File: src/rtl/ebus_pkg.sv
// Shared types and constants for the front-end EBUS diagnostic master.
package ebus_pkg;

    typedef logic [35:0] ebus_word_t;
    typedef logic [6:0]  ebus_func_t;

    typedef enum logic [2:0] {
        ST_IDLE   = 3'd0,
        ST_SETUP  = 3'd1,
        ST_STROBE = 3'd2,
        ST_HOLD   = 3'd3,
        ST_RESP   = 3'd4
    } ebus_state_t;

    localparam ebus_func_t FN_WRITE_TEST = 7'o071;
    localparam ebus_func_t FN_READ_TEST  = 7'o100;

endpackage

File: src/rtl/ebus_drv_check.sv
// Classifies the board EBUSdrive vector as no driver / more than one driver.
module ebus_drv_check #(
    parameter int NDRV = 30
) (
    input  logic [NDRV-1:0] i_vec,
    output logic            o_none,
    output logic            o_multi
);

    logic [NDRV-1:0] w_low_cleared;

    // Clearing the lowest set bit leaves something only if two or more bits were set.
    assign w_low_cleared = i_vec & (i_vec - {{(NDRV-1){1'b0}}, 1'b1});
    assign o_none        = ~|i_vec;
    assign o_multi       = |w_low_cleared;

endmodule

File: src/rtl/ebus_diag_master.sv
// EBUS diagnostic initiator: sequences DS / diag strobe timing for one
// console request at a time and reports read data with driver-fault flags.
// Handshake: a request is taken on a clock edge where req_valid and req_ready
// are both 1; rsp_valid is a single-cycle pulse with no backpressure.
module ebus_diag_master
    import ebus_pkg::*;
#(
    parameter int NDRV       = 30,
    parameter int SETUP_CYC  = 2,
    parameter int STROBE_CYC = 3,
    parameter int HOLD_CYC   = 1
) (
    input  logic            clk,
    input  logic            crobar,
    input  logic            req_valid,
    output logic            req_ready,
    input  logic            req_write,
    input  logic [6:0]      req_func,
    input  logic [35:0]     req_wdata,
    output logic            rsp_valid,
    output logic [35:0]     rsp_data,
    output logic            rsp_nodrv,
    output logic            rsp_multi,
    output logic [6:0]      ebus_ds,
    output logic            ebus_diag_strobe,
    output logic [35:0]     ebus_data_out,
    output logic            ebus_data_oe,
    input  logic [35:0]     ebus_data_in,
    input  logic [NDRV-1:0] ebus_drive_vec,
    output logic [2:0]      dbg_state
);

    localparam logic [3:0] SETUP_LD  = 4'(SETUP_CYC - 1);
    localparam logic [3:0] STROBE_LD = 4'(STROBE_CYC - 1);
    localparam logic [3:0] HOLD_LD   = (HOLD_CYC == 0) ? 4'd0 : 4'(HOLD_CYC - 1);
    localparam bit         HAS_HOLD  = (HOLD_CYC != 0);

    ebus_state_t r_state;
    logic [3:0]  r_cnt;
    logic        r_write;
    ebus_word_t  r_samp_data;
    logic        r_samp_nodrv, r_samp_multi;
    logic        r_req_ready, r_rsp_valid, r_rsp_nodrv, r_rsp_multi;
    ebus_word_t  r_rsp_data, r_dout;
    ebus_func_t  r_ds;
    logic        r_strobe, r_oe;

    logic        w_none, w_multi, w_sample, w_enter_resp;
    ebus_word_t  w_samp_data;

    ebus_drv_check #(.NDRV(NDRV)) u_drv_check (
        .i_vec   (ebus_drive_vec),
        .o_none  (w_none),
        .o_multi (w_multi)
    );

    assign w_sample     = (r_state == ST_STROBE) && (r_cnt == 4'd0) && !r_write;
    assign w_samp_data  = w_none ? '0 : ebus_data_in;
    assign w_enter_resp = ((r_state == ST_STROBE) && (r_cnt == 4'd0) && !HAS_HOLD) ||
                          ((r_state == ST_HOLD) && (r_cnt == 4'd0));

    always_ff @(posedge clk or posedge crobar) begin
        if (crobar) begin
            r_state      <= ST_IDLE;
            r_cnt        <= 4'd0;
            r_write      <= 1'b0;
            r_samp_data  <= '0;
            r_samp_nodrv <= 1'b0;
            r_samp_multi <= 1'b0;
            r_req_ready  <= 1'b1;
            r_rsp_valid  <= 1'b0;
            r_rsp_data   <= '0;
            r_rsp_nodrv  <= 1'b0;
            r_rsp_multi  <= 1'b0;
            r_ds         <= '0;
            r_strobe     <= 1'b0;
            r_dout       <= '0;
            r_oe         <= 1'b0;
        end else begin
            r_rsp_valid <= 1'b0;
            case (r_state)
                ST_IDLE: begin
                    if (req_valid && r_req_ready) begin
                        r_state      <= ST_SETUP;
                        r_cnt        <= SETUP_LD;
                        r_req_ready  <= 1'b0;
                        r_write      <= req_write;
                        r_ds         <= req_func;
                        r_oe         <= req_write;
                        r_dout       <= req_write ? req_wdata : '0;
                        r_samp_data  <= '0;
                        r_samp_nodrv <= 1'b0;
                        r_samp_multi <= 1'b0;
                    end
                end
                ST_SETUP: begin
                    if (r_cnt == 4'd0) begin
                        r_state  <= ST_STROBE;
                        r_cnt    <= STROBE_LD;
                        r_strobe <= 1'b1;
                    end else begin
                        r_cnt <= r_cnt - 4'd1;
                    end
                end
                ST_STROBE: begin
                    if (r_cnt == 4'd0) begin
                        r_strobe <= 1'b0;
                        if (w_sample) begin
                            r_samp_data  <= w_samp_data;
                            r_samp_nodrv <= w_none;
                            r_samp_multi <= w_multi;
                        end
                        if (HAS_HOLD) begin
                            r_state <= ST_HOLD;
                            r_cnt   <= HOLD_LD;
                        end
                    end else begin
                        r_cnt <= r_cnt - 4'd1;
                    end
                end
                ST_HOLD: begin
                    if (r_cnt != 4'd0) r_cnt <= r_cnt - 4'd1;
                end
                ST_RESP: begin
                    r_state     <= ST_IDLE;
                    r_req_ready <= 1'b1;
                end
                default: r_state <= ST_IDLE;
            endcase
            // Entry into RESP may come from STROBE or HOLD; the sample may be this very edge.
            if (w_enter_resp) begin
                r_state     <= ST_RESP;
                r_ds        <= '0;
                r_oe        <= 1'b0;
                r_dout      <= '0;
                r_rsp_valid <= 1'b1;
                r_rsp_data  <= w_sample ? w_samp_data : r_samp_data;
                r_rsp_nodrv <= w_sample ? w_none      : r_samp_nodrv;
                r_rsp_multi <= w_sample ? w_multi     : r_samp_multi;
            end
        end
    end

    assign req_ready        = r_req_ready;
    assign rsp_valid        = r_rsp_valid;
    assign rsp_data         = r_rsp_data;
    assign rsp_nodrv        = r_rsp_nodrv;
    assign rsp_multi        = r_rsp_multi;
    assign ebus_ds          = r_ds;
    assign ebus_diag_strobe = r_strobe;
    assign ebus_data_out    = r_dout;
    assign ebus_data_oe     = r_oe;
    assign dbg_state        = r_state;

endmodule

File: config.mk
export PLATFORM = ihp-sg13g2
export DESIGN_NAME = ebus_diag_master
export DESIGN_NICKNAME = d
export VERILOG_FILES = /design/src/rtl/ebus_pkg.sv /design/src/rtl/ebus_drv_check.sv /design/src/rtl/ebus_diag_master.sv
export SDC_FILE = /design/constraint.sdc
export NUM_CORES = 1
export LEC_CHECK = 0
export ABC_AREA = 1
export BUFFER_PORTS_ARGS = -buffer_cell sg13g2_buf_2
export CORE_ASPECT_RATIO = 1.75
export CORE_MARGIN = 20
export CORE_UTILIZATION = 40
export DETAILED_ROUTE_END_ITERATION = 10
export PLACE_DENSITY = 0.71
export SYNTH_ARGS = -nofsm -noshare
export SYNTH_HDL_FRONTEND = slang
export SYNTH_SLANG_ARGS = --single-unit
File: constraint.sdc
create_clock -name clk -period 5.1 [get_ports clk]
set_input_delay 0 -clock clk [delete_from_list [all_inputs] [get_ports clk]]
set_output_delay 0 -clock clk [all_outputs]
set_load 0.05 [all_outputs]
File: ihp-sg13g2_excerpts/config.mk
# Some lines of ihp-sg13g2/config.mk
# A value set with ?= is a default, which the design's own settings replace.
export DONT_USE_CELLS += \
sg13g2_lgcp_1 \
sg13g2_sighold \
sg13g2_slgcp_1 \
sg13g2_dfrbp_2
export IO_PLACER_V ?= Metal2
export IO_PLACER_H ?= Metal3
export MIN_ROUTING_LAYER    ?= Metal2
export MAX_ROUTING_LAYER    ?= Metal5
File: ihp-sg13g2_excerpts/tech.lef
# Some lines of ihp-sg13g2/lef/sg13g2_tech.lef
LAYER Metal1
  TYPE ROUTING ;
  DIRECTION HORIZONTAL ;
  PITCH 0.42 ;
  WIDTH 0.16 ;
END Metal1
LAYER Metal2
  TYPE ROUTING ;
  DIRECTION VERTICAL ;
  PITCH 0.48 ;
  WIDTH 0.20 ;
END Metal2
LAYER Metal3
  TYPE ROUTING ;
  DIRECTION HORIZONTAL ;
  PITCH 0.42 ;
  WIDTH 0.20 ;
END Metal3
LAYER Metal4
  TYPE ROUTING ;
  DIRECTION VERTICAL ;
  PITCH 0.48 ;
  WIDTH 0.20 ;
END Metal4
LAYER Metal5
  TYPE ROUTING ;
  DIRECTION HORIZONTAL ;
  PITCH 0.42 ;
  WIDTH 0.20 ;
END Metal5
# Some lines of ihp-sg13g2/lef/sg13g2_stdcell.lef
SITE CoreSite
  CLASS CORE ;
  SIZE 0.48 BY 3.78 ;
END CoreSite
File: ihp-sg13g2_excerpts/setRC.tcl
# Some lines of ihp-sg13g2/setRC.tcl
# kohm/um and pF/um, for estimates until the routed wires are extracted.
set_layer_rc -layer Metal2 -resistance 2.53519E-03 -capacitance 1.69121E-04
set_layer_rc -layer Metal3 -resistance 1.54329E-03 -capacitance 1.82832E-04
set_layer_rc -layer Metal4 -resistance 6.31424E-04 -capacitance 1.66454E-04
set_layer_rc -layer Metal5 -resistance 6.84051E-04 -capacitance 8.57431E-05
set_wire_rc -signal -resistance 2.07259E-03 -capacitance 1.73072E-04
set_wire_rc -clock -resistance 2.48603E-03 -capacitance 1.44812E-04
File: ihp-sg13g2_excerpts/cells.lib
/* Parts of the Liberty data used for synthesis and timing (excerpt, values as in the source). It
   holds, for a selection of cell families, the type with the most total area after synthesis of the
   first run. It also covers part of the worst setup path after layout of the first run. Some of
   that path's arcs have their delay table, in full. Other cells, attributes and tables are omitted.
   */
/* ihp-sg13g2/lib/sg13g2_stdcell_typ_1p20V_25C.lib */
library (sg13g2_stdcell_typ_1p20V_25C) {
  delay_model : table_lookup;
  capacitive_load_unit (1,pf);
  leakage_power_unit : "1pW";
  time_unit : "1ns";
  voltage_unit : "1V";
  nom_temperature : 25;
  nom_voltage : 1.2;
  operating_conditions (sg13g2_stdcell_typ_1p20V_25C) {
    process : 1;
    temperature : 25;
    voltage : 1.2;
  }
  lu_table_template (TIMING_DELAY_7x7ds1) {
    variable_1 : input_net_transition;
    variable_2 : total_output_net_capacitance;
  }
  cell (sg13g2_buf_1) {
    area : 7.2576;
    pin (X) {
      direction : "output";
      function : "A";
      timing () {
        related_pin : "A";
        timing_sense : positive_unate;
        timing_type : combinational;
        cell_rise (TIMING_DELAY_7x7ds1) {
          index_1 ("0.0186, 0.0966, 0.174, 0.3294, 0.6408, 1.263, 2.5074");
          index_2 ("0.001, 0.0234, 0.039, 0.0648, 0.108, 0.18, 0.3");
          values ( \
            "0.0497009, 0.115315, 0.158891, 0.230819, 0.350969, 0.551218, 0.884669", \
            "0.0829743, 0.149228, 0.192875, 0.26469, 0.385024, 0.585176, 0.91895", \
            "0.103788, 0.170779, 0.214343, 0.286279, 0.406452, 0.606907, 0.940268", \
            "0.132908, 0.202704, 0.246186, 0.317797, 0.437829, 0.63809, 0.971759", \
            "0.172056, 0.249008, 0.292117, 0.363637, 0.483223, 0.683356, 1.01661", \
            "0.224761, 0.315172, 0.358203, 0.429152, 0.5489, 0.747993, 1.08054", \
            "0.295565, 0.406667, 0.45348, 0.525325, 0.64542, 0.845755, 1.1786" \
          );
        }
      }
    }
    pin (A) {
      direction : "input";
      capacitance : 0.00226339;
      rise_capacitance : 0.00229273;
      fall_capacitance : 0.00223405;
    }
  }
  cell (sg13g2_dfrbpq_1) {
    area : 48.9888;
    cell_leakage_power : 510.516;
    pin (Q) {
      direction : "output";
      function : "IQ";
      timing () {
        related_pin : "CLK";
        timing_sense : non_unate;
        timing_type : rising_edge;
        cell_rise (TIMING_DELAY_7x7ds1) {
          index_1 ("0.0186, 0.0966, 0.174, 0.3294, 0.6408, 1.263, 2.5074");
          index_2 ("0.001, 0.0234, 0.039, 0.0648, 0.108, 0.18, 0.3");
          values ( \
            "0.156312, 0.221556, 0.264872, 0.336742, 0.456284, 0.655461, 0.98727", \
            "0.193883, 0.259702, 0.303134, 0.374646, 0.494267, 0.693571, 1.02603", \
            "0.219552, 0.28525, 0.328671, 0.400172, 0.519756, 0.718981, 1.05283", \
            "0.258003, 0.323679, 0.367198, 0.438686, 0.558207, 0.75734, 1.0894", \
            "0.313349, 0.378983, 0.422406, 0.494019, 0.613563, 0.812697, 1.14462", \
            "0.389671, 0.455303, 0.498808, 0.570266, 0.689911, 0.889149, 1.22102", \
            "0.492522, 0.55849, 0.601935, 0.673454, 0.793027, 0.992345, 1.32417" \
          );
        }
      }
    }
    pin (CLK) {
      direction : "input";
      capacitance : 0.00276968;
      rise_capacitance : 0.00296935;
      fall_capacitance : 0.00253673;
    }
    pin (D) {
      direction : "input";
      capacitance : 0.00141962;
      rise_capacitance : 0.00140953;
      fall_capacitance : 0.00142972;
    }
    pin (RESET_B) {
      direction : "input";
      capacitance : 0.00508666;
      rise_capacitance : 0.00509659;
      fall_capacitance : 0.00507838;
    }
    ff (IQ,IQN) {
      clear : "RESET_B'";
      clocked_on : "CLK";
      next_state : "D";
    }
  }
  cell (sg13g2_inv_1) {
    area : 5.4432;
    pin (Y) {
      direction : "output";
      function : "!(A)";
      timing () {
        related_pin : "A";
        timing_sense : negative_unate;
        timing_type : combinational;
        cell_fall (TIMING_DELAY_7x7ds1) {
          index_1 ("0.0186, 0.0966, 0.174, 0.3294, 0.6408, 1.263, 2.5074");
          index_2 ("0.001, 0.0234, 0.039, 0.0648, 0.108, 0.18, 0.3");
          values ( \
            "0.0198838, 0.0721482, 0.106608, 0.163526, 0.258838, 0.417664, 0.68239", \
            "0.0396842, 0.11785, 0.155482, 0.21366, 0.309006, 0.467732, 0.732414", \
            "0.0504068, 0.151895, 0.196172, 0.259858, 0.357974, 0.517016, 0.781368", \
            "0.0639681, 0.20284, 0.259958, 0.33725, 0.447722, 0.613551, 0.87889", \
            "0.0825663, 0.278092, 0.355484, 0.457674, 0.59548, 0.788178, 1.07181", \
            "0.10692, 0.382434, 0.493138, 0.633677, 0.820791, 1.06594, 1.40599", \
            "0.138582, 0.518518, 0.678865, 0.883179, 1.1421, 1.4823, 1.92415" \
          );
        }
      }
    }
    pin (A) {
      direction : "input";
      capacitance : 0.00286745;
      rise_capacitance : 0.0029192;
      fall_capacitance : 0.00281571;
    }
  }
  cell (sg13g2_nand2_1) {
    area : 7.2576;
    cell_leakage_power : 81.2456;
    pin (Y) {
      direction : "output";
      function : "!(A*B)";
    }
    pin (A) {
      direction : "input";
      capacitance : 0.00288593;
      rise_capacitance : 0.00292764;
      fall_capacitance : 0.00284422;
    }
    pin (B) {
      direction : "input";
      capacitance : 0.00297812;
      rise_capacitance : 0.00309603;
      fall_capacitance : 0.0028602;
    }
  }
  cell (sg13g2_o21ai_1) {
    area : 9.072;
    cell_leakage_power : 126.64;
    pin (Y) {
      direction : "output";
      function : "!((A1+A2)*B1)";
    }
    pin (A1) {
      direction : "input";
      capacitance : 0.00337155;
      rise_capacitance : 0.00346418;
      fall_capacitance : 0.00327892;
    }
    pin (A2) {
      direction : "input";
      capacitance : 0.0033406;
      rise_capacitance : 0.00352754;
      fall_capacitance : 0.00315366;
    }
    pin (B1) {
      direction : "input";
      capacitance : 0.00320963;
      rise_capacitance : 0.00329962;
      fall_capacitance : 0.00311964;
    }
  }
}
Word-level counts from Yosys, hierarchy flattened:

Index checks and enable logic that the tools add are counted.

* add/subtract/negate cells: 2
* equal/unequal tests: 12
* multiplexer cells: 37
* bitwise gates (word level): 1
* reductions and logical operators: 24

Operators with widths (number)
* 36-bit two-way mux: 8
* 36-bit case mux with 2 select lines: 1
* 30-bit OR reduction: 2
* 30-bit bitwise AND: 1
* 30-bit by 1-bit subtractor with 30-bit output, second input constant: 1
* 7-bit two-way mux: 3
* 4-bit two-way mux: 4
* 4-bit case mux with 4 select lines: 1
* 3-bit two-way mux: 4
* 3-bit case mux with 4 select lines: 1
* 1-bit two-way mux: 11
* 2-bit nonzero test: 5
* 3-bit AND reduction: 3
* 1-bit case mux with 2 select lines: 4
* 4-bit nonzero test: 2
* 3-bit by 2-bit equality test with 1-bit output, second input constant: 2
* 2-bit inequality test, second input constant: 3
* 3-bit inequality test, second input constant: 2
* 2-bit AND reduction: 3
* 1-bit logical AND: 4
* 4-bit logical NOT: 1
* 2-bit by 1-bit inequality test with 1-bit output, second input constant: 2
* 4-bit AND reduction: 1
* 4-bit by 1-bit subtractor with 4-bit output, second input constant: 1
* 5 further kinds: 6

* register bits after elaboration: 131
* word-level logic and storage cells: 91

Depth between registers and ports, before layout:

Gate-level depths: netlist of the first run.

* depth in word-level cells: 6
* mapped depth: 17
* mapped depth without buffers: 17

By module:

Synthesis of the first run repeated with hierarchy kept, for this count alone.

* cell total of the unflattened synthesis: 794
* area, all modules: 11887.8 µm²

Modules (own cells, without submodules)
* ebus_diag_master: instances 1, cells each 702, area each 11131.3 µm²
* ebus_drv_check: instances 1, cells each 92, area each 756.5 µm²

Worst setup path after synthesis of the first run:

No wires, ideal clock.

* kind: reg2reg
* start point: register r_state[1] (netlist: dbg_state[1])
* end point: register r_rsp_multi (netlist: rsp_multi)
* library setup time: 0.120 ns
* data arrival time: 1.450 ns
* data required time: 4.980 ns
* path slack: 3.530 ns
* stages on the path, launching flop included: 18
* clock period less this slack: 1.570 ns
* path through: dfrbpq_1 -> inv_1 -> nor3_1 -> nand2_1 -> nor2_1 -> nand2_1 -> nor2_1 -> nand3_1 -> nor2_1 -> nand2_1 -> nor2_1 -> nand2_1 -> nor3_1 -> nand2_1 -> nor2b_1 -> nand3_1 -> nand3_1 -> nand2_1

* word-level cells in the longest chain between the ends: 4
* elaborated cells on any way between the ends: 6
* those cells by class: eq/ne: 2; mux: 1; reduce/logical: 3

Ends and longest elaborated chain
* start: declaration: RTL line ebus_diag_master.sv:38 `ebus_state_t r_state;`
* start signal: assignment: RTL line ebus_diag_master.sv:64 `r_state <= ST_IDLE;`
* start signal: assignment: RTL line ebus_diag_master.sv:84 `r_state <= ST_SETUP;`
* start signal: assignment: RTL line ebus_diag_master.sv:98 `r_state <= ST_STROBE;`
* 3-bit by 2-bit equality test with 1-bit output: RTL line ebus_diag_master.sv:57 `assign w_sample = (r_state == ST_STROBE) && (r_cnt == 4'd0) && !r_write;`
* 1-bit logical AND
* 1-bit logical AND: RTL line ebus_diag_master.sv:57
* 1-bit two-way mux
* end signal: assignment: RTL line ebus_diag_master.sv:139 `r_rsp_multi <= w_sample ? w_multi : r_samp_multi;`
* end: declaration: RTL line ebus_diag_master.sv:43 `logic r_req_ready, r_rsp_valid, r_rsp_nodrv, r_rsp_multi;`

Parallel ways exist; a longest one is shown, timed or not.
A chain may end at the register's enable or synchronous reset.

Worst setup path after layout of the first run:

* start point: register r_state[0] (netlist: dbg_state[0])
* end point: register r_dout[4] (netlist: ebus_data_out[4])

* word-level cells in the longest chain between the ends: 4
* elaborated cells on any way between the ends: 7
* those cells by class: eq/ne: 1; mux: 1; reduce/logical: 5

Ends and longest elaborated chain
* 3-bit by 2-bit equality test with 1-bit output: RTL line ebus_diag_master.sv:60 `((r_state == ST_HOLD) && (r_cnt == 4'd0));`
* 1-bit logical AND: RTL line ebus_diag_master.sv:60
* 2-bit nonzero test (no source line)
* 2-bit AND reduction (no source line)
* end signal: assignment: RTL line ebus_diag_master.sv:90 `r_dout <= req_write ? req_wdata : '0;`
* end: declaration: RTL line ebus_diag_master.sv:44 `ebus_word_t r_rsp_data, r_dout;`

Parallel ways exist; a longest one is shown, timed or not.

Use of the excerpt's cells after synthesis of the first run:

Cells by type
* dfrbpq_1: number 131, area 6417.5 µm²
* nand2_1: number 118, area 856.4 µm²
* o21ai_1: number 91, area 825.6 µm²
* inv_1: number 114, area 620.5 µm²
* buf_1: number 27, area 196.0 µm²
* other types (19): number 199, area 2376.8 µm²
* all cells: number 680, area 11292.8 µm²

Worst setup path after layout of the first run, arc by arc:

With extracted wires. A load is pins plus wire; the timer also models wire resistance, so a delay can differ from the table's value at that load.

* kind: reg2reg
* launch clock arrival: 0.3553 ns

Arc by arc
* dfrbpq_1: pins CLK to Q, edge in and out rise to rise, wire delay to the input 0.0000 ns, input slew 0.0231 ns, fanout 8, load 0.0344 pF, arc delay 0.2540 ns, arrival at the output 0.6092 ns
* nor3_1: pins B to Y, edge in and out rise to fall, wire delay to the input 0.0006 ns, input slew 0.1448 ns, fanout 2, load 0.0061 pF, arc delay 0.0837 ns, arrival at the output 0.6935 ns
* nand2_1: pins A to Y, edge in and out fall to rise, wire delay to the input 0.0000 ns, input slew 0.0533 ns, fanout 8, load 0.0379 pF, arc delay 0.1463 ns, arrival at the output 0.8398 ns
* inv_1: pins A to Y, edge in and out rise to fall, wire delay to the input 0.0004 ns, input slew 0.1632 ns, fanout 6, load 0.0298 pF, arc delay 0.1646 ns, arrival at the output 1.0048 ns
* nor2_1: pins A to Y, edge in and out fall to rise, wire delay to the input 0.0003 ns, input slew 0.1218 ns, fanout 6, load 0.0226 pF, arc delay 0.2073 ns, arrival at the output 1.2124 ns
* buf_1: pins A to X, edge in and out rise to rise, wire delay to the input 0.0003 ns, input slew 0.2060 ns, fanout 8, load 0.0480 pF, arc delay 0.2449 ns, arrival at the output 1.4576 ns
* buf_1: pins A to X, edge in and out rise to rise, wire delay to the input 0.0018 ns, input slew 0.2006 ns, fanout 7, load 0.0296 pF, arc delay 0.1934 ns, arrival at the output 1.6529 ns
* buf_1: pins A to X, edge in and out rise to rise, wire delay to the input 0.0002 ns, input slew 0.1274 ns, fanout 7, load 0.0324 pF, arc delay 0.1828 ns, arrival at the output 1.8359 ns
* nand2_1: pins A to Y, edge in and out rise to fall, wire delay to the input 0.0004 ns, input slew 0.1382 ns, fanout 1, load 0.0051 pF, arc delay 0.0826 ns, arrival at the output 1.9190 ns
* o21ai_1: pins B1 to Y, edge in and out fall to rise, wire delay to the input 0.0000 ns, input slew 0.0598 ns, fanout 1, load 0.0069 pF, arc delay 0.0620 ns, arrival at the output 1.9810 ns
* dlygate4sd3_1: pins A to X, edge in and out rise to rise, wire delay to the input 0.0001 ns, input slew 0.1109 ns, fanout 1, load 0.0104 pF, arc delay 0.4238 ns, arrival at the output 2.4049 ns

* data arrival time: 2.4051 ns
* data required time: 5.3431 ns
* path slack: 2.9380 ns

==> results.md, run 1 <==
Critical path:
- The largest individual stage delay along the critical path comes from the cell sg13g2_dlygate4sd3_1.
- The capturing element type of the critical path is a register.
- Along the worst path, the maximum fanout reaches 8.
- The worst endpoint required time is 5.34 ns.
- The critical path is of the register to register type.
- The most numerous cell type found on the critical path is sg13g2_buf_1.
- The startpoint kind of the worst setup timing path is a register.
- The peak per-stage delay on the critical path is 0.42 ns.
- For the worst setup path, the data arrival time is approximately 2.4 ns.
- The launch instance of the worst register-to-register path is dbg_state[0].
- The critical path goes through nor3_1, nand2_1, inv_1, nor2_1, buf_1, buf_1, buf_1, nand2_1, o21ai_1, dlygate4sd3_1.
- The reg-to-reg critical path endpoint is ebus_data_out[4].
- The path depth of the worst reg2reg path is 10.
- Setup slack on the worst reg-to-reg path comes out at 2.94 ns.

Timing:
- Subtracting the final worst setup slack from the clock period gives 2.16 ns.
- Setup repair after global routing left no endpoint under its margin.
- At the pin with the least slew margin, the transition time is 0.292 ns.
- In the final timing run, aggregate negative setup slack is 0 ns.
- The number of failing hold endpoints at the final stage came to 0.
- The max-fanout violation count is 1.
- Headroom to the max-slew limit came out at 88.4%.
- The clock arrives with ~0.014 ns of skew.
- In the finished design, the share of the clock period the worst path needs comes to 42.4%.
- The max-slew violation count came to 0.
- The final number of setup-violating endpoints is 0.
- The peak clock frequency supported by timing is 0.463 GHz.

Final layout:
- In the layout the commonest cells are 200 x sg13g2_buf_2, 131 x sg13g2_dfrbpq_1, 118 x sg13g2_nand2_1.
- Relative to the synthesized area, the layout overhead comes to 42.5%.
- The filler cells instantiated in the layout total between 1,000 and 1,500.
- The fraction of layout instances using a drive strength above 1 is 24.4%.
- The count of antenna diodes in the layout is 0.
- Leaving out fill and tap cells, the most frequent cell in the layout is sg13g2_buf_2.
- The final layout contains 1,157 nets.

Power and ir drop:
- Total power for the finished layout comes to 2.80 mW.
- The standby leakage power is 873 nW.
- In this run the power density over the cells is 174 nW/µm².
- Across the VDD grid, the largest voltage drop is roughly 7300 µV.

GRT:
- The global-route wire length before repair is 43.8 mm.
- The initial antenna violation count was 0.
- The total routing usage reported by global routing is 8.85%.
- The total congestion overflow after global routing is 0.
- The number of global-route vias before repair is 6,063.
- Entering global routing, the biggest net connects 17 pins.

CTS:
- The CTS tree is built.
- The clock reaches the later pin of the worst-skew pair after 0.37 ns.
- The clock sink count is 131.
- The maximum buffer depth of the clock tree is 3.
- The clock root buffer is sg13g2_buf_8.
- The number of gates resized after CTS was 0.
- The clock-pin slew reported for the worst setup and hold paths after clock tree synthesis is about 0.03 ns.
- The H-tree depth is 5.
- The clock buffer count from CTS is 49.

Synth:
- The number of nets produced by synthesis is 793.
- The number of instances in the synthesized netlist is a little under 700.
- The number of synthesized register bits is roughly 130.
- The number of warnings issued by yosys is 1.
- After synthesis the cells add up to approximately 11,000 µm².
- The share of the yosys chip area belonging to registers is 56.8%.
- The distinct cell type count of the synthesized netlist is 24.
- The average instance in the mapped netlist occupies approximately 17 µm².

Floorplan:
- Pin placement for this block handled approximately 200 I/O pins.
- Across the placement rows, the number of tap cells is 0.
- The starting density of the core is 40.6%.
- The area of the die is ~44,000 µm².
- The die width is 167 µm.
- The height of the die is 262 µm.
- The number of rows in the core area is 58.
- The total area inside the core boundary comes to between 20,000 and 30,000 µm².

Routing:
- The number of detailed-route iterations in the first pass is 4.
- In the routed layout, each cell is associated on average with a via count of 5.59.
- The starting DRC count in detailed routing is approximately 310.
- The DRC violation count after routing is 0.
- The residual antenna-violating net count after detailed routing is 0.
- Detailed routing inserted a total of around 5,800 vias.
- The routed wire length is 28.5 mm.
- The routed length per instance is 27.3 µm.

Hold path:
- The worst hold path cell count is 4.
- The terminating pin of the worst hold path is ebus_ds[5].
- The worst hold path begins at req_valid.
- The path class of the tightest hold or removal check is input pin to register.

Status:
- The flow ran to the end, but the final reports show violations.
- The final reports fail on max-fanout violations.

Placement:
- The placer's final routability congestion estimate is between 0.6 and 0.7.
- The detailed placement HPWL is approximately 19 mm.
- The number of input and output port buffers inserted is 200.

Flow run:
- The max-cap check violation count is 0.
-- registers in the layout (all words and copies together) (netlist names), 3 cells and up --
name / flops
ebus_data_out: 36
r_samp_data: 36
rsp_data: 36
ebus_ds: 7
r_cnt: 4
dbg_state: 3
-- worst max-delay path by stage --
stage                           start  cells after the start          endpoint  slack [ns]
global placement    ebus_drive_vec[1]                     14      rsp_data[28]        2.98
finish                   dbg_state[0]                     10  ebus_data_out[4]        2.94
detailed placement  ebus_drive_vec[1]                     14      rsp_data[25]        2.92
floorplan                      crobar                      1      dbg_state[0]        2.65
global route             dbg_state[0]                     10  ebus_data_out[4]        2.77
CTS                          r_cnt[0]                     10  ebus_data_out[4]        3.10
-- cells in the mapped netlist (all sizes together) --
library cell	n	share of area, %
a22oi	1	0.096
nand4	2	0.19
nor3	11	1.0
or2	1	0.080
dfrbpq	131	57
nor4	1	0.096
inv	114	5.5
a21oi	12	0.96
nor2b	11	0.88
nand3	14	1.1
xnor2	1	0.13
nor2	28	1.9
and2	36	2.9
nand2	120	7.8
o21ai	91	7.3
nand2b	2	0.16
mux2	36	5.8
buf	31	3.1
a21o	37	4.2
-- final cells by class --
| type | count | area (µm²) | area share (%) |
|---|---|---|---|
| repair buffers | 344 | 3640 | 22.6 |
| multi-input cells | 404 | 3900 | 24.2 |
| clock inverters | 3 | 16.3 | 0.101 |
| inverters | 114 | 621 | 3.85 |
| clock buffers | 49 | 1500 | 9.34 |
| flip-flops and latches | 131 | 6420 | 39.9 |
-- cells by family (layout without fill, tap and decap cells) --
kind of cell | after synthesis | count (layout) | synth area share [%]
DFF | 131 | 131 | 56.8
AOI/OAI and AO/OA | 141 | 141 | 12.5
buffers and inverters | 145 | 510 | 8.64
xor gates and xnor gates | 1 | 1 | 0.129
and+or+nand+nor | 226 | 226 | 16.1
muxes | 36 | 36 | 5.78
-- through the flow --
step | setup slack (ns) | std cells | instance area [µm²] | hold slack, ns | util, %
finish | 2.94 | 1045 | 16100 | 0.0311 | 57.9
global route | 2.77 | 1045 | 16100 | 0.0456 | 57.9
CTS | 3.10 | 1045 | 16100 | 0.0217 | 57.9
detailed placement | 2.92 | 907 | 13200 | 0.169 | 47.4
global placement | 2.98 | 907 | 13200 | 0.167 | 47.4
floorplan | 2.65 | 680 | 11300 | 0.0987 | -
-- where the power goes --
part | total (mW) | internal, mW | switching, mW
Combinational | 0.107 | 0.0633 | 0.0434
Sequential | 1.38 | 1.38 | 0
Clock | 1.31 | 0.930 | 0.379
-- per-layer routing --
layer	track usage [%]	routed length, µm	vias to the layer above
Metal5	0	0	-
Metal4	0.349	907	0
Metal3	12.5	11800	158
Metal2	24.0	15800	2697
Metal1	-	-	2984
-- repair_timing --
action / CTS / global route
setup endpoints to repair: 0 / 0
endpoints found under the hold margin: 115 / 0
hold buffers: 86 / 0
setup buffers: 0 / 0
-- worst max-delay path, delay by kind of cell (launching register included) --
kind / cells / cell delay (ns)
and+or+nand+nor: 4 / 0.52
DFF: 1 / 0.25
buffers and inverters: 5 / 1.19
AOI/OAI and AO/OA: 1 / 0.06
(Power assumes the default switching activity.)
==> run 2: changes to the inputs <==
--- a/config.mk
+++ b/config.mk
@@ -5,13 +5,13 @@
 export SDC_FILE = /design/constraint.sdc
 export NUM_CORES = 1
 export LEC_CHECK = 0
-export ABC_AREA = 1
+export ABC_AREA = 0
 export BUFFER_PORTS_ARGS = -buffer_cell sg13g2_buf_2
 export CORE_ASPECT_RATIO = 1.75
 export CORE_MARGIN = 20
 export CORE_UTILIZATION = 40
 export DETAILED_ROUTE_END_ITERATION = 10
-export PLACE_DENSITY = 0.71
+export PLACE_DENSITY = 0.74
 export SYNTH_ARGS = -nofsm -noshare
 export SYNTH_HDL_FRONTEND = slang
 export SYNTH_SLANG_ARGS = --single-unit
==> constraint.sdc (replaced) <==
create_clock -name clk -period 1.7 [get_ports clk]
set_input_delay 0 -clock clk [delete_from_list [all_inputs] [get_ports clk]]
set_output_delay 0 -clock clk [all_outputs]
set_load 0.05 [all_outputs]
==> results.md, run 2 <==
Critical path:
- The startpoint of the worst setup timing path is r_cnt[1] (was dbg_state[0]).
- The path depth of the worst reg2reg path is 7 (was 10).
- The capturing element of the worst setup path is rsp_data[24] (was ebus_data_out[4]).
- The worst endpoint required time came to 1.92 ns (was 5.34 ns).
- The data arrival at the endpoint of the critical path is 1.79 ns (was 2.41 ns).
- The cell seen most often among critical-path stages is sg13g2_buf_1 (unchanged).
- The reg-to-reg critical path endpoint is rsp_data[24] (was ebus_data_out[4]).
- The launch instance of the worst register-to-register path is r_cnt[1] (was dbg_state[0]).
- The startpoint kind of the worst setup timing path is a register (unchanged).
- The capturing element type of the critical path is a register (unchanged).
- The minimum setup slack among reg-to-reg paths is 0.14 ns (was 2.94 ns).
- The slowest library cell on the worst path is sg13g2_or4_1 (was sg13g2_dlygate4sd3_1).
- The class of the most critical setup path is register to register (unchanged).
- The critical-path maximum fanout is 8 (unchanged).
- The peak per-stage delay on the critical path is 0.26 ns (was 0.42 ns).
- CP Cell Sequence: or4_1, nor2_1, and2_1, buf_1, buf_1, nand3_1, o21ai_1 (was nor3_1, nand2_1, inv_1, nor2_1, buf_1, buf_1, buf_1, nand2_1, o21ai_1, dlygate4sd3_1).

GRT:
- The layer with the highest usage is Metal2 (unchanged).
- The total routing usage reported by global routing came to 9.06% (was 8.85%).
- The maximum number of pins on one net before global-route repair is 17 (unchanged).
- The Metal4 track demand over resource in global routing is 0.130% (was 0.349%).
- The global-route wire length before repair is 42.2 mm (was 43.8 mm).
- The initial antenna violation count was 0 (unchanged).
- The Metal3 track demand over resource in global routing is 13.1% (was 12.5%).
- The total congestion overflow after global routing was 0 (unchanged).
- The Metal2 routing resource usage after global routing was 24.3% (was 24.0%).
- The number of global-route vias before repair was 5,771 (was 6,063).

Routing:
- The starting DRC count in detailed routing is 319 (was 314).
- The detailed-route via count is 5,700 (was 5,839).
- The DRC violation count after routing is 0 (unchanged).
- The number of detailed-route iterations in the first pass came to 4 (unchanged).
- The residual antenna-violating net count after detailed routing is 0 (unchanged).
- The routed length per instance is 28.0 µm (was 27.3 µm).
- The routed wire length was 28.2 mm (was 28.5 mm).
- The ratio of routed vias to standard cells is 5.67 (was 5.59).

Timing:
- The time the worst path needs with I/O delays and setup is 1.56 ns (was 2.16 ns).
- Setup repair after global routing missed its margin: false (unchanged).
- The max-fanout violation count was 1 (unchanged).
- The number of failing hold endpoints at the final stage is 0 (unchanged).
- The max-slew violation count is 0 (unchanged).
- The worst clock skew is 0.00703 ns (was 0.0141 ns).
- The final number of setup-violating endpoints is 0 (unchanged).
- The final sum of negative setup slack is 0 ns (unchanged).
- The transition time of the tightest slew-check pin came to 0.388 ns (was 0.292 ns).
- The post-route worst hold slack is 0.0585 ns (was 0.0311 ns).
- The peak clock frequency supported by timing is 0.639 GHz (was 0.463 GHz).
- The share of the clock period used by the worst path after layout is 92.0% (was 42.4%).
- The worst slew margin relative to its limit is 84.5% (was 88.4%).

Synth:
- The share of Yosys cell area claimed by the top area cell type is 60.6% (was 56.8%).
- The synthesized cell area was 10,600 µm² (was 11,300 µm²).
- The number of warnings issued by yosys was 1 (unchanged).
- The average cell area after synthesis was 17.3 µm² (was 16.6 µm²).
- Cell types with the highest counts after synthesis: 131 x sg13g2_dfrbpq_1, 119 x sg13g2_inv_1, 90 x sg13g2_o21ai_1, 62 x sg13g2_nand2_1, 47 x sg13g2_nand3_1 (was 131 x sg13g2_dfrbpq_1, 118 x sg13g2_nand2_1, 114 x sg13g2_inv_1, 91 x sg13g2_o21ai_1, 37 x sg13g2_a21o_1).
- The number of instances in the synthesized netlist is 614 (was 680).
- The most common cell in the synthesized netlist is sg13g2_dfrbpq_1 (unchanged).
- The number of nets produced by synthesis was 727 (was 793).
- Dominant cells by area after synthesis: sg13g2_dfrbpq_1 61%, sg13g2_o21ai_1 7.7%, sg13g2_inv_1 6.1% (was sg13g2_dfrbpq_1 57%, sg13g2_nand2_1 7.6%, sg13g2_o21ai_1 7.3%).
- The share of the yosys chip area belonging to registers is 60.6% (was 56.8%).
- The distinct cell type count of the synthesized netlist is 33 (was 24).
- The number of synthesized register bits is 131 (unchanged).
- The cell type contributing the most total cell area after synthesis is sg13g2_dfrbpq_1 (unchanged).
- The dominant register cell in the synthesized netlist is sg13g2_dfrbpq_1 (unchanged).

Floorplan:
- The number of well-tap cells placed is 0 (unchanged).
- The number of rows in the core area is 56 (was 58).
- The area of the die is 41,600 µm² (was 43,800 µm²).
- The die width is 163 µm (was 167 µm).
- The starting density of the core is 40.9% (was 40.6%).
- The placeable core region is 25,900 µm² (was 27,800 µm²).
- The height of the die is 255 µm (was 262 µm).
- The number of primary I/O pins came to 201 (unchanged).

Hold path:
- The worst min-delay path class is input pin to register (unchanged).
- The worst hold path cell count is 6 (was 4).

CTS:
- The clock latency on the worst-skew pair is 0.36 ns (was 0.37 ns).
- The CTS tree is built (unchanged).
- The clock buffer count from CTS is 49 (unchanged).
- The maximum buffer depth of the clock tree came to 3 (unchanged).
- The clock root buffer was sg13g2_buf_8 (unchanged).
- The clock sink count is 131 (unchanged).
- The H-tree depth is 5 (unchanged).
- The clock-pin slew reported for the worst setup and hold paths after clock tree synthesis is 0.03 ns (about the same).
- The post-CTS setup buffer count came to 0 (unchanged).

Final layout:
- The utilization after layout was 60.1% (was 57.9%).
- The area growth from synthesis to layout is 47.0% (was 42.5%).
- The area taken by flip-flops and latches came to 6420 µm² (unchanged).
- The area used by multi-input combinational logic is 3070 µm² (was 3900 µm²).
- The count of antenna diodes in the layout was 0 (unchanged).
- The final-stage net count came to 1,118 (was 1,157).
- The fraction of layout instances using a drive strength above 1 is 27.0% (was 24.4%).
- The layout filler cell count came to 1,254 (was 1,405).
- Highest-count cells in the layout ignoring fill and taps: 210 x sg13g2_buf_2, 131 x sg13g2_dfrbpq_1, 121 x sg13g2_inv_1 (was 200 x sg13g2_buf_2, 131 x sg13g2_dfrbpq_1, 118 x sg13g2_nand2_1).
- The most common cell after layout, fill and taps aside is sg13g2_buf_2 (unchanged).
- The area of all placed cells without fillers is 15,600 µm² (was 16,100 µm²).

Placement:
- The number of input and output port buffers inserted is 200 (unchanged).
- The placed cell area was 12,600 µm² (was 13,200 µm²).
- The placer's final routability congestion estimate is 0.586 (was 0.601).
- The detailed placement HPWL is 19.5 mm (was 19.4 mm).

Status:
- Failing checks: max-fanout violations (unchanged).
- Run status: finished with violations (unchanged).

Power and ir drop:
- The maximum vdd drop is 13,000 µV (was 7350 µV).
- The power after layout is 14.7 mW (was 2.80 mW).
- The power per cell area was 945 nW/µm² (was 174 nW/µm²).
- The standby leakage power is 793 nW (was 873 nW).

Flow run:
- The max-cap check violation count is 0 (unchanged).
## run 2: final cells by class
| class | instances | share of cell area, % |
|---|---|---|
| timing repair buffer | 375 | 25.1 |
| sequential | 131 | 41.2 |
| clock buffer | 49 | 9.66 |
| clock inverter | 3 | 0.105 |
| inverter | 120 | 4.22 |
| multi-input combinational | 328 | 19.7 |
## run 2: routing by layer
| metal | wire (µm) | vias to the layer above |
|---|---|---|
| Metal5 | 0 | - |
| Metal4 | 968 | 0 |
| Metal3 | 11900 | 168 |
| Metal2 | 15300 | 2603 |
| Metal1 | - | 2929 |
## run 2: cells by family (layout without fill, tap and decap cells)
family	after synthesis	after routing	share of synthesized area (%)
buffers and inverters	155	547	10.5
AND/OR/NAND/NOR	171	171	14.3
flip-flops	131	131	60.6
multiplexers	1	1	0.171
XOR/XNOR	1	1	0.137
AO/OA/AOI/OAI	155	155	14.3
## run 2: through the flow
| step | cells | setup slack [ns] |
|---|---|---|
| 2_1_floorplan | 614 | 0.270 |
| 3_3_place_gp | 867 | 0.127 |
| 3_5_place_dp | 867 | 0.103 |
| 4_1_cts | 1006 | 0.0735 |
| 5_1_grt | 1006 | 0.0296 |
| 6_report | 1006 | 0.136 |
## run 2: worst min path at each step
stage / startpoint / end / slack, ns
final: ebus_drive_vec[28] / r_samp_multi / 0.06
after floorplan: req_wdata[0] / ebus_data_out[0] / 0.1
after detailed placement: req_wdata[34] / ebus_data_out[34] / 0.16
after global placement: req_wdata[1] / ebus_data_out[1] / 0.16
after global routing: ebus_drive_vec[21] / r_samp_multi / 0.05
after CTS: ebus_drive_vec[28] / r_samp_multi / 0.05
## run 2: critical path: cells and delay by family, from the launching register on
family                 cells  cell delay (ns)
buffers and inverters      2             0.44
DFF                        1             0.22
and+or+nand+nor            4             0.70
AOI/OAI and AO/OA          1             0.06
## run 2: power by group
part	internal, mW	switching, mW
Clock	2.79	1.12
Combinational	1.38	2.92
Sequential	6.04	0.471
Total	10.2	4.52
## run 2: repair_timing
action,CTS,global route
endpoints found under the setup margin,0,29
gates resized for setup,0,4
hold buffers,87,0
endpoints found under the hold margin,87,0
